--- src/rtl/ov7670_fifo_pkg.sv ---
// Shared types and default dimensions for the OV7670 + AL422 frame capture/read-out engine.
package ov7670_fifo_pkg;

  typedef enum logic [2:0] {
    IDLE,
    ARM,
    WRST,
    WRITE,
    RRST,
    READ,
    DONE
  } fifo_rd_state_t;

  localparam int DEF_H_PIXELS    = 640;
  localparam int DEF_V_LINES     = 480;
  localparam int DEF_RCLK_HALF   = 2;
  localparam int DEF_WRST_CYCLES = 4;

  // Counter width for values 0..limit-1, never narrower than one bit.
  function automatic int clog2_min1(input int limit);
    return (limit <= 2) ? 1 : $clog2(limit);
  endfunction

endpackage

--- src/rtl/ov7670_vsync_edge.sv ---
// Two-flop synchronizer for the asynchronous camera VSYNC plus a registered rising-edge pulse.
module ov7670_vsync_edge (
  input  logic clk,
  input  logic reset,
  input  logic async_in,
  output logic rise
);

  logic sync_q0;
  logic sync_q1;
  logic sync_q2;

  // Pin to rise pulse is three clk edges: two sync flops, then the registered edge compare.
  always_ff @(posedge clk) begin
    if (reset) begin
      sync_q0 <= 1'b0;
      sync_q1 <= 1'b0;
      sync_q2 <= 1'b0;
      rise    <= 1'b0;
    end else begin
      sync_q0 <= async_in;
      sync_q1 <= sync_q0;
      sync_q2 <= sync_q1;
      rise    <= sync_q1 & ~sync_q2;
    end
  end

endmodule

--- src/rtl/ov7670_fifo_reader.sv ---
// Captures one camera frame into the AL422 FIFO between two VSYNC edges, then reads it back
// and streams RGB565 pixels downstream.
module ov7670_fifo_reader
  import ov7670_fifo_pkg::*;
#(
  parameter int H_PIXELS    = DEF_H_PIXELS,
  parameter int V_LINES     = DEF_V_LINES,
  parameter int RCLK_HALF   = DEF_RCLK_HALF,
  parameter int WRST_CYCLES = DEF_WRST_CYCLES
) (
  input  logic           clk,
  input  logic           reset,
  input  logic           start,
  input  logic           cam_vsync,
  input  logic [7:0]     cam_data,
  output logic           cam_we,
  output logic           cam_wrst_n,
  output logic           cam_rrst_n,
  output logic           cam_rclk,
  output logic           cam_oe_n,
  output logic [15:0]    pix_data,
  output logic           pix_valid,
  input  logic           pix_ready,
  output logic           pix_sof,
  output logic           pix_eol,
  output logic           busy,
  output logic           frame_done,
  output fifo_rd_state_t dbg_state
);

  localparam int CW = clog2_min1(H_PIXELS);
  localparam int RW = clog2_min1(V_LINES);
  localparam int HW = clog2_min1(RCLK_HALF);
  localparam int WW = clog2_min1(WRST_CYCLES);

  fifo_rd_state_t state;
  logic           vs_rise;
  logic [WW-1:0]  wcnt;
  logic [HW-1:0]  hcnt;
  logic           rst_period;
  logic           byte_odd;
  logic [7:0]     hi_byte;
  logic [CW-1:0]  col;
  logic [RW-1:0]  row;

  logic handshake;
  logic last_pix;
  logic half_end;
  logic rclk_run;
  logic sample;

  ov7670_vsync_edge u_vsync_edge (
    .clk      (clk),
    .reset    (reset),
    .async_in (cam_vsync),
    .rise     (vs_rise)
  );

  // Stream: a pixel transfers on any clk edge where pix_valid & pix_ready; pix_valid is
  // registered and, once high, pix_data/pix_sof/pix_eol hold until that transfer happens.
  assign handshake = pix_valid & pix_ready;
  assign last_pix  = (col == CW'(H_PIXELS - 1)) && (row == RW'(V_LINES - 1));
  assign half_end  = (hcnt == HW'(RCLK_HALF - 1));
  // The read clock freezes in its low phase while a pixel waits; it also stops once the
  // final pixel is pending so no byte beyond the frame is clocked out.
  assign rclk_run  = !pix_valid || (pix_ready && !last_pix);
  assign sample    = (state == READ) && rclk_run && cam_rclk && half_end;
  assign dbg_state = state;

  always_ff @(posedge clk) begin
    if (reset) begin
      state      <= IDLE;
      cam_we     <= 1'b0;
      cam_wrst_n <= 1'b1;
      cam_rrst_n <= 1'b1;
      cam_rclk   <= 1'b0;
      cam_oe_n   <= 1'b1;
      pix_valid  <= 1'b0;
      pix_data   <= '0;
      pix_sof    <= 1'b0;
      pix_eol    <= 1'b0;
      busy       <= 1'b0;
      frame_done <= 1'b0;
      wcnt       <= '0;
      hcnt       <= '0;
      rst_period <= 1'b0;
      byte_odd   <= 1'b0;
      hi_byte    <= '0;
      col        <= '0;
      row        <= '0;
    end else begin
      frame_done <= 1'b0;
      case (state)
        IDLE: begin
          if (start) begin
            state <= ARM;
            busy  <= 1'b1;
          end
        end
        ARM: begin
          if (vs_rise) begin
            state      <= WRST;
            cam_wrst_n <= 1'b0;
            wcnt       <= '0;
          end
        end
        WRST: begin
          if (wcnt == WW'(WRST_CYCLES - 1)) begin
            cam_wrst_n <= 1'b1;
            cam_we     <= 1'b1;
            state      <= WRITE;
          end else begin
            wcnt <= wcnt + WW'(1);
          end
        end
        WRITE: begin
          if (vs_rise) begin
            cam_we     <= 1'b0;
            cam_oe_n   <= 1'b0;
            cam_rrst_n <= 1'b0;
            cam_rclk   <= 1'b0;
            hcnt       <= '0;
            rst_period <= 1'b0;
            state      <= RRST;
          end
        end
        // Two full read-clock periods with the read pointer held in reset; release lands
        // on a falling edge so the next rising edge presents byte 0.
        RRST: begin
          if (half_end) begin
            hcnt     <= '0;
            cam_rclk <= ~cam_rclk;
            if (cam_rclk) begin
              rst_period <= 1'b1;
              if (rst_period) begin
                cam_rrst_n <= 1'b1;
                byte_odd   <= 1'b0;
                col        <= '0;
                row        <= '0;
                state      <= READ;
              end
            end
          end else begin
            hcnt <= hcnt + HW'(1);
          end
        end
        READ: begin
          if (rclk_run) begin
            if (half_end) begin
              hcnt     <= '0;
              cam_rclk <= ~cam_rclk;
            end else begin
              hcnt <= hcnt + HW'(1);
            end
          end
          if (sample) begin
            byte_odd <= ~byte_odd;
            if (byte_odd) begin
              pix_data  <= {hi_byte, cam_data};
              pix_valid <= 1'b1;
              pix_sof   <= (row == '0) && (col == '0);
              pix_eol   <= (col == CW'(H_PIXELS - 1));
            end else begin
              hi_byte <= cam_data;
            end
          end else if (handshake) begin
            pix_valid <= 1'b0;
            pix_sof   <= 1'b0;
            pix_eol   <= 1'b0;
          end
          if (handshake) begin
            if (col == CW'(H_PIXELS - 1)) begin
              col <= '0;
              row <= row + RW'(1);
            end else begin
              col <= col + CW'(1);
            end
            if (last_pix) begin
              state      <= DONE;
              frame_done <= 1'b1;
              cam_oe_n   <= 1'b1;
              cam_rclk   <= 1'b0;
              hcnt       <= '0;
            end
          end
        end
        DONE: begin
          busy  <= 1'b0;
          state <= IDLE;
        end
        default: state <= IDLE;
      endcase
    end
  end

endmodule

--- config.mk ---
export PLATFORM = ihp-sg13g2
export DESIGN_NAME = ov7670_fifo_reader
export DESIGN_NICKNAME = d
export VERILOG_FILES = /design/src/rtl/ov7670_fifo_pkg.sv /design/src/rtl/ov7670_vsync_edge.sv /design/src/rtl/ov7670_fifo_reader.sv
export SDC_FILE = /design/constraint.sdc
export NUM_CORES = 1
export LEC_CHECK = 0
export BUFFER_PORTS_ARGS = -buffer_cell sg13g2_buf_2
export CORE_ASPECT_RATIO = 0.9
export CORE_UTILIZATION = 52
export CTS_BUF_LIST = sg13g2_buf_16
export DETAILED_ROUTE_END_ITERATION = 8
export PLACE_DENSITY_LB_ADDON = 0.15
export SLEW_MARGIN = 20
export SYNTH_ARGS = -nofsm -noshare
export SYNTH_HDL_FRONTEND = slang
export SYNTH_SLANG_ARGS = --single-unit
--- constraint.sdc ---
create_clock -name clk -period 1.39 [get_ports clk]
set_input_delay 0 -clock clk [delete_from_list [all_inputs] [get_ports clk]]
set_output_delay 0 -clock clk [all_outputs]
set_load 0.05 [all_outputs]
==> metrics.cfg, run 1 <==
[worst_setup_path]
crit_arrival_ns = 1.44
r2r_cells = 8
worstSetupPathType = flop to flop
crit_path_end_kind = flop
required_ns = 1.47
cp-start-kind = flop
rrSetupSlack_ns = 0.03
crit_fanout = 8

[routing]
drt_iter0_markers = 158
dr.pass1.iters = 4
drc = 0
wl_metal2_um = 5820
route.metal4.wl_um = 176
vias = 2722
wirelength_um = 10300
via_per_inst = 5.28
wl_per_cell_um = 20.0
ant_nets = 0
metal3_wirelength_um = 4300

[outcome]
failed_checks = fanout limit
status = complete, but fails checks

[yosys]
netlist_area_um2 = 5800
syn_area_per_cell_um2 = 17.4
synth_cell_type_count = 32
syn_inst = 334
ys_seq_area_frac = 0.549
yosysWarningCount = 1
synth_seq_cells = 65

[floorplan]
rows = 26
fp.coreArea_um2 = 10900
io_pins = 42
start_util = 0.532
die_area_um2 = 19800
dieWidth_um = 146
die_h_um = 135
n_tap_cell = 0

[pwr]
ir_drop_mv = 8.61
p_leak_nw = 236
p_per_area_nw_per_um2 = 649
p_total_mw = 5.20

[layout]
nNetsFinal = 516
fin_util = 0.736
fillers = 492
final_area_um2 = 8020
diodes = 0
drive_gt1_frac = 0.171
area_delta_synth_final_pct = 38.4

[clock_network]
cts_buffers = 17
path_clk_slew_ns = 0.02
cts_max_path_buffers = 2
htreeDepth = 4
insertion_delay_ns = 0.21
cts.sinks = 65
root_buffer = buf_16
tritoncts = built

[sta]
worst_pin_slew_ns = 0.251
max_freq_mhz = 735
hold_viol_final = 0
drv_fanout = 1
setup_violations = 0
clock_skew_ns = 0.00519
drv_slew = 0
fin_crit_ns = 1.36
whs_ns = 0.0819
fin_crit_sh = 0.978
max_slew_margin = 0.900
rsz0062_at_grt = yes

[grt]
grt_pass1_wl_um = 16600
grt_pass1_vias = 2829
antenna_found_initial = 0
track_usage = 0.0744
grt.overflow.total = 0
grt_start_max_net_pins = 17

[place]
dp_hpwl_um = 7590
placed_cell_area_um2 = 6850
gp_congestion = 0.463
port_buffers = 41

[worst_hold_path]
hold_path.class = primary input to flop
min_path_cells = 4

[flow_run]
drv_cap = 0

[what timing repair did]
action | 4_1_cts | 5_1_grt
pin swaps | 1 | 9
setup buffers | 1 | 4
resized for setup | 0 | 25
endpoints found under the setup margin | 16 | 38
hold buffers | 10 | 0
hold endpoints to repair | 12 | 0
[layer usage]
layer   track usage  vias up  share of wire
Metal2        0.200     1202           0.57
Metal3        0.110       36           0.42
Metal5            0        -              0
Metal4            0        0          0.017
Metal1            -     1484              -
[power breakdown]
group / switching (mW) / total (mW) / internal [mW]
logic: 0.0969 / 0.162 / 0.0650
registers: 0.00977 / 2.56 / 2.55
clock network: 0.694 / 2.49 / 1.79
total: 0.800 / 5.20 / 4.40
[cells by family after synthesis]
logic type	Yosys count	synth area share
muxes	10	0.0313
other	1	0.00125
DFF	65	0.549
AOI/OAI and AO/OA	61	0.103
and+or+nand+nor	154	0.235
xor gates and xnor gates	16	0.0401
buffers and inverters	27	0.0394
[Yosys cell counts, drive strengths merged]
cell type	n	share of area
dfrbpq	65	0.55
and2	6	0.0094
and3	1	0.0022
xor2	12	0.030
mux2	10	0.031
a21o	5	0.011
nor4	6	0.011
nor2	27	0.034
a221oi	3	0.0075
buf	18	0.031
o21ai	12	0.019
a21oi	38	0.060
nand3b	3	0.0066
inv	9	0.0085
xnor2	4	0.010
tiehi	1	0.0013
nand2b	24	0.038
or3	1	0.0022
or4	2	0.0050
nand2	32	0.040
or2	4	0.0069
and4	2	0.0050
nand4	10	0.019
nor2b	18	0.028
nand3	8	0.013
nor3	10	0.016
a22oi	3	0.0056
[cells in the final DEF, fill, tap and decap left out, drive strengths merged, types with 12 or more instances in the layout]
cell type / netlist / routed
inv: 9 / 24
nand2b: 24 / 24
nand2: 32 / 32
dfrbpq: 65 / 65
o21ai: 12 / 12
buf: 18 / 111
nor2b: 18 / 18
nor2: 27 / 27
a21oi: 38 / 38
xor2: 12 / 12
tiehi: 1 / 65
[worst paths after layout]
kind | start | to
min | start | busy$_SDFFE_PP0P_
min reg2reg | u_vsync_edge.sync_q2$_SDFF_PP0_ | u_vsync_edge.rise$_SDFF_PP0_
max | col[3]$_SDFFE_PP0P_ | hi_byte[2]$_SDFFE_PP0P_
max reg2reg | col[3]$_SDFFE_PP0P_ | hi_byte[2]$_SDFFE_PP0P_
[worst max-delay path: stages, from the launching register on]
cell,delay (ns)
dfrbpq_1,0.18
nand4_1,0.17
or4_1,0.21
o21ai_1,0.10
buf_2,0.11
a21o_1,0.13
buf_8,0.10
mux2_1,0.16
nor2b_1,0.08
[stage by stage]
stage | cells | setup TNS [ns] | setup WS (ns)
6_report | 516 | 0 | 0.0303
5_1_grt | 516 | -1.49 | -0.0934
4_1_cts | 512 | 0 | 0.00918
3_3_place_gp | 469 | -0.00143 | -0.00143
2_1_floorplan | 398 | 0 | 0.0129
3_5_place_dp | 469 | -0.0145 | -0.0145
[layout make-up]
| cell class | count | area [um^2] | area share |
|---|---|---|---|
| repair buffers | 104 | 1020 | 0.127 |
| clock buffers | 17 | 771 | 0.0961 |
| inverters | 9 | 49.0 | 0.00611 |
| clock inverters | 15 | 81.6 | 0.0102 |
| multi-input cells | 241 | 2440 | 0.304 |
| tie cells | 65 | 472 | 0.0588 |
| flip-flops and latches | 65 | 3190 | 0.398 |
[registers in the layout, indices dropped and copies added, names as in the netlist, 2 cells and up]
signal,cells
hi_byte,8
col,10
pix_data,16
dbg_state,3
wcnt,2
row,9
Note: power is estimated with default switching activity, not from simulation.
==> run 2: changes to the inputs <==
--- a/config.mk
+++ b/config.mk
@@ -6,9 +6,9 @@
 export NUM_CORES = 1
 export LEC_CHECK = 0
 export BUFFER_PORTS_ARGS = -buffer_cell sg13g2_buf_2
-export CORE_ASPECT_RATIO = 0.9
-export CORE_UTILIZATION = 52
-export CTS_BUF_LIST = sg13g2_buf_16
+export CORE_ASPECT_RATIO = 1.4
+export CORE_UTILIZATION = 53
+export CTS_BUF_LIST = sg13g2_buf_8
 export DETAILED_ROUTE_END_ITERATION = 8
 export PLACE_DENSITY_LB_ADDON = 0.15
 export SLEW_MARGIN = 20
==> run 2 against run 1 <==
The run ends with fanout limit, setup timing unresolved. Combinational power rose by 6%. Die area fell by 0.95%. Cell count rose by 1.7%. Sequential share of layout area rose by 0.99 points. Hold slack improved by 0.0043 ns. Clock skew barely moved. Power fell by 20%. Register-to-register slack got worse by 0.05 ns. Non-clock buffer count rose by 9. Sequential power barely moved. Clock power fell by 41%. Critical endpoint is now pix_data[15]$_SDFFE_PP0P_. Highest routed layer unchanged.
==> metrics.cfg, run 2 (same netlist as run 1, synthesis figures left out) <==
[sta]
max_slew_margin = 0.888  ; -0.0121
fin_crit_ns = 1.40  ; +0.0450 ns
max_freq_mhz = 712  ; -3.2%
drv_slew = 0  ; unchanged
drv_fanout = 1  ; unchanged
postLayoutSetupSlackWorst_ns = -0.0147  ; -0.0450 ns
worst_pin_slew_ns = 0.281  ; +0.0303 ns
clock_skew_ns = 0.00492  ; -0.000271 ns
whs_ns = 0.0863  ; +0.00433 ns
setup_violations = 3  ; +3
fin_crit_sh = 1.01  ; +0.0324
hold_viol_final = 0  ; unchanged
tns_ns = -0.0191  ; -0.0191 ns
rsz0062_at_grt = yes

[pwr]
p_per_area_nw_per_um2 = 535  ; -18%
ir_drop_mv = 5.59  ; -35%
p_total_mw = 4.19  ; -20%
p_leak_nw = 229  ; -2.8%

[grt]
track_usage = 0.0780  ; +0.00364
grt.overflow.total = 0  ; unchanged
grt_pass1_wl_um = 17400  ; +4.7%
grt_pass1_vias = 2847  ; +0.64%
grt_start_max_net_pins = 17  ; unchanged
antenna_found_initial = 0  ; unchanged

[layout]
drive_gt1_frac = 0.166  ; -0.00483
largest-register = pix_data
nNetsFinal = 525  ; +1.7%
fillers = 458  ; -6.9%
final_area_um2 = 7840  ; -2.3%
multi_input_area_um2 = 2420  ; -0.89%
largest_register_ffs = 16  ; unchanged
seq_area_um2 = 3190  ; +0.11%
diodes = 0  ; unchanged
area_delta_synth_final_pct = 35.2
final_cell_mix = 65 x tiehi, 60 x dfrbpq_1, 50 x buf_1
top_regs = pix_data (16), col (10), row (9)
layout.cells.most_common = tiehi

[routing]
wl_per_cell_um = 20.5  ; +2.9%
via_per_inst = 5.36  ; +1.6%
vias = 2815  ; +3.4%
dr.pass1.iters = 4  ; unchanged
ant_nets = 0  ; unchanged
wirelength_um = 10800  ; +4.7%
drt_iter0_markers = 152  ; -3.8%
drc = 0  ; unchanged

[clock_network]
htreeDepth = 4  ; unchanged
cts.sinks = 65  ; unchanged
root_buffer = buf_8
tritoncts = built
cts_buffers = 17  ; unchanged
insertion_delay_ns = 0.22  ; about the same
path_clk_slew_ns = 0.03  ; about the same
cts_max_path_buffers = 2  ; unchanged

[floorplan]
die_area_um2 = 19600  ; -0.95%
rows = 32  ; +23%
start_util = 0.545  ; +0.0136
n_tap_cell = 0  ; unchanged
fp.coreArea_um2 = 10600  ; -2.5%
die_h_um = 159  ; +17%
dieWidth_um = 123  ; -16%
io_pins = 42  ; unchanged

[worst_setup_path]
r2r_cells = 9  ; +1
crit_arrival_ns = 1.49  ; +0.05 ns
required_ns = 1.47  ; about the same
crit_chain = or2_2, or4_1, o21ai_1, buf_2, a21oi_2, buf_8, buf_16, nand2b_1, a21oi_1
cpMaxStageDelayCell = or4_1
reg2reg_to = pix_data[15]$_SDFFE_PP0P_
max_stage_delay_ns = 0.24  ; +0.03 ns
rrSetupSlack_ns = -0.01  ; -0.05 ns
worstSetupStartpoint = col[8]$_SDFFE_PP0P_
r2r-start = col[8]$_SDFFE_PP0P_
worstSetupPathType = flop to flop
cp-start-kind = flop
worstSetupEndpoint = pix_data[15]$_SDFFE_PP0P_
crit_fanout = 8  ; unchanged
crit_path_end_kind = flop

[outcome]
failed_checks = fanout limit, setup timing
status = complete, but fails checks

[worst_hold_path]
min_from = start
hold_path.class = primary input to flop

[flow_run]
drv_cap = 0  ; unchanged

[place]
place_ws_ns = -0.0290  ; -0.0145 ns
dp_hpwl_um = 7870  ; +3.6%
placed_cell_area_um2 = 6880  ; +0.56%
gp_congestion = 0.513  ; +11%
port_buffers = 41  ; unchanged

run 2: cell types whose count changed in the layout (fill, tap and decap cells not counted), moves of 2 or more:
cell | before | now
buf_1 | 43 | 50
nand2_1 | 28 | 30
dfrbpq_2 | 3 | 5
buf_2 | 44 | 42
nand2_2 | 4 | 2
buf_8 | 5 | 24
dfrbpq_1 | 62 | 60
buf_16 | 17 | 3
run 2: metal layers:
| layer | track usage | share of wire | up-vias | wire length [um] |
|---|---|---|---|---|
| Metal5 | 0 | 0 | - | 0 |
| Metal4 | 0.00237 | 0.043 | 0 | 459 |
| Metal3 | 0.0997 | 0.36 | 83 | 3890 |
| Metal2 | 0.227 | 0.60 | 1234 | 6430 |
| Metal1 | - | - | 1498 | - |
run 2: power breakdown:
part           switching, mW  internal (mW)
registers            0.00764           2.54
clock network          0.547          0.920
logic                  0.103         0.0692
run 2: layout make-up:
class	count	area share
multi-input combinational	241	0.308
timing repair buffer	113	0.156
sequential	65	0.408
inverter	9	0.00625
clock buffer	17	0.0512
clock inverter	15	0.0104
tie	65	0.0602
run 2: how the worst min path moves through the flow:
stage | endpoint | cells after the start
2_1_floorplan | u_vsync_edge.sync_q0$_SDFF_PP0_ | 1
3_3_place_gp | u_vsync_edge.sync_q0$_SDFF_PP0_ | 2
3_5_place_dp | u_vsync_edge.sync_q0$_SDFF_PP0_ | 2
4_1_cts | busy$_SDFFE_PP0P_ | 4
5_1_grt | busy$_SDFFE_PP0P_ | 4
6_report | busy$_SDFFE_PP0P_ | 4
run 2: metrics by stage:
| stage | utilization | instances |
|---|---|---|
| 2_1_floorplan | - | 398 |
| 3_3_place_gp | 0.648 | 474 |
| 3_5_place_dp | 0.648 | 474 |
| 4_1_cts | 0.715 | 520 |
| 5_1_grt | 0.738 | 525 |
| 6_report | 0.738 | 525 |
run 2: worst max-delay path: cells and delay by family (launching register included):
family / cells / cell delay, ns
simple gates: 3 / 0.48
buf+inv: 3 / 0.32
compound gates: 3 / 0.28
flops: 1 / 0.19
run 2: timing repair:
| item | in CTS | in global routing |
|---|---|---|
| pin swaps | 6 | 25 |
| setup buffers | 4 | 5 |
| hold buffers | 10 | 0 |
| endpoints found under the hold margin | 12 | 0 |
| endpoints found under the setup margin | 22 | 40 |
| gates resized for setup | 3 | 28 |
==> run 3: changes to the inputs <==
--- a/config.mk
+++ b/config.mk
@@ -11,6 +11,7 @@
 export CTS_BUF_LIST = sg13g2_buf_8
 export DETAILED_ROUTE_END_ITERATION = 8
 export PLACE_DENSITY_LB_ADDON = 0.15
+export SKIP_CTS_REPAIR_TIMING = 1
 export SLEW_MARGIN = 20
 export SYNTH_ARGS = -nofsm -noshare
 export SYNTH_HDL_FRONTEND = slang
==> run 3 against run 2 <==
Clock skew barely moved. Hold slack better by 0.0027 ns. First-iteration DRC count up 2.6%. Worst setup slack better by 0.025 ns. The flow finishes with violations (fanout limit). Sequential share of layout area up 0.55 points. Global-route usage decreased by 0.25 points.
==> metrics.cfg, run 3 (same netlist as run 1, synthesis figures left out) <==
[floorplan]
io_pins = 42  ; unchanged
die_area_um2 = 19600  ; unchanged
n_tap_cell = 0  ; unchanged
rows = 32  ; unchanged
fp.coreArea_um2 = 10600  ; unchanged
dieWidth_um = 123  ; unchanged
start_util = 0.545  ; unchanged
die_h_um = 159  ; unchanged

[place]
dp_hpwl_um = 7870  ; unchanged
gp_congestion = 0.513  ; unchanged
placed_cells = 474  ; unchanged
port_buffers = 41  ; unchanged
placed_cell_area_um2 = 6880  ; unchanged

[worst_setup_path]
cp-start-kind = flop
crit_fanout = 8  ; unchanged
worstSetupPathType = flop to flop
required_ns = 1.49  ; +0.02 ns
crit_path_end_kind = flop
crit_arrival_ns = 1.48  ; about the same

[worst_hold_path]
hold_path.class = primary input to flop

[clock_network]
tritoncts = built
cts_buffers = 17  ; unchanged
root_buffer = buf_8
insertion_delay_ns = 0.22  ; about the same
cts.sinks = 65  ; unchanged
htreeDepth = 4  ; unchanged
path_clk_slew_ns = 0.03  ; about the same
cts_max_path_buffers = 2  ; unchanged

[routing]
wl_per_cell_um = 19.9  ; -3.1%
drc = 0  ; unchanged
vias = 2837  ; +0.78%
ant_nets = 0  ; unchanged
wirelength_um = 10500  ; -2.5%
via_per_inst = 5.37  ; +0.21%
drt_iter0_markers = 156  ; +2.6%
dr.pass1.iters = 4  ; unchanged

[grt]
grt_pass1_wl_um = 16900  ; -2.9%
antenna_found_initial = 0  ; unchanged
grt.overflow.total = 0  ; unchanged
track_usage = 0.0756  ; -0.00245
grt_start_max_net_pins = 17  ; unchanged
grt_pass1_vias = 2779  ; -2.4%

[layout]
final_cell_mix = 65 x tiehi, 61 x dfrbpq_1, 55 x buf_1
fillers = 480  ; +4.8%
diodes = 0  ; unchanged
drive_gt1_frac = 0.155  ; -0.0104
top_regs = pix_data (16), col (10), row (9)
stdcell_count = 528  ; +0.57%
layout.cells.most_common = tiehi
area_delta_synth_final_pct = 33.3
largest_register_ffs = 16  ; unchanged
final_area_um2 = 7730  ; -1.4%
nNetsFinal = 528  ; +0.57%
largest-register = pix_data

[sta]
tns_ns = 0  ; +0.0191 ns
rsz0062_at_grt = yes
drv_fanout = 1  ; unchanged
setup_violations = 0  ; -3
clock_skew_ns = 0.00501  ; +0.0000923 ns
fin_crit_ns = 1.38  ; -0.0250 ns
worst_pin_slew_ns = 0.273  ; -0.00808 ns
max_slew_margin = 0.891  ; +0.00322
drv_slew = 0  ; unchanged
max_freq_mhz = 725  ; +1.8%
hold_viol_final = 0  ; unchanged
fin_crit_sh = 0.993  ; -0.0180

[outcome]
failed_checks = fanout limit
status = complete, but fails checks

[pwr]
clkPwrFrac = 0.350  ; about the same
p_per_area_nw_per_um2 = 541  ; +1.2%
p_sw_frac = 0.156  ; -0.000599
ir_drop_mv = 10.3  ; +84%
p_sw_uw = 653  ; -0.55%
intPower_mw = 3.53  ; about the same
p_total_mw = 4.18  ; -0.17%
p_leak_nw = 230  ; +0.20%
power.share.sequential = 0.610  ; about the same
combPwrFrac = 0.040  ; about the same

[flow_run]
drv_cap = 0  ; unchanged

run 3: changes by cell type in the layout (fill, tap and decap cells not counted):
| cell | previous run | this run |
|---|---|---|
| buf_1 | 50 | 55 |
| buf_16 | 3 | 0 |
| a21oi_1 | 33 | 35 |
| a21oi_2 | 5 | 3 |
| buf_2 | 42 | 44 |
| buf_4 | 1 | 0 |
| dfrbpq_1 | 60 | 61 |
| dfrbpq_2 | 5 | 4 |
run 3: final timing paths:
check	depth (start not counted)	start	endpoint	slack [ns]
hold reg to reg	1	u_vsync_edge.sync_q2$_SDFF_PP0_	u_vsync_edge.rise$_SDFF_PP0_	0.23
setup reg to reg	8	col[6]$_SDFFE_PP0P_	hi_byte[0]$_SDFFE_PP0P_	0.01
hold / removal	4	start	busy$_SDFFE_PP0P_	0.09
setup / recovery	8	col[6]$_SDFFE_PP0P_	hi_byte[0]$_SDFFE_PP0P_	0.01
run 3: layout make-up:
class                      instances  area [um^2]  share of cell area
sequential                        65         3190               0.413
multi-input combinational        241         2410               0.311
timing repair buffer             116         1130               0.146
tie                               65          472              0.0610
clock buffer                      17          401              0.0519
clock inverter                    15         81.6              0.0106
inverter                           9         49.0             0.00634
run 3: worst max-delay path, cell delays in order (launching register included):
cell and delay [ns]:
dfrbpq_1 0.20, nand3_1 0.14, or4_1 0.22, o21ai_1 0.10, buf_2 0.11, a21o_1 0.14, buf_8 0.11, mux2_1 0.16
nor2b_1 0.07
run 3: routing by layer:
| layer | vias up | wire length (um) | global-route usage |
|---|---|---|---|
| Metal2 | 1240 | 6160 | 0.216 |
| Metal4 | 0 | 501 | 0.00118 |
| Metal1 | 1505 | - | - |
| Metal3 | 92 | 3850 | 0.0999 |
| Metal5 | - | 0 | 0 |
run 3: stage by stage:
| stage | hold WS, ns | setup WS (ns) | util |
|---|---|---|---|
| final | 0.0889 | 0.0103 | 0.727 |
| after global routing | 0.0827 | -0.0882 | 0.727 |
| after CTS | -0.0807 | -0.0672 | 0.693 |
| after detailed placement | 0.160 | -0.0290 | 0.648 |
| after global placement | 0.157 | 0.0294 | 0.648 |
| after floorplan | 0.0901 | 0.0129 | - |
run 3: power groups by stage:
stage                     logic, mW  registers [mW]  clock network [mW]
after floorplan              0.0835            2.59                   0
after global placement        0.142            2.57                   0
after detailed placement      0.144            2.57                   0
after CTS                     0.145            2.55                1.49
after global routing          0.186            2.55                1.58
final                         0.167            2.55                1.47
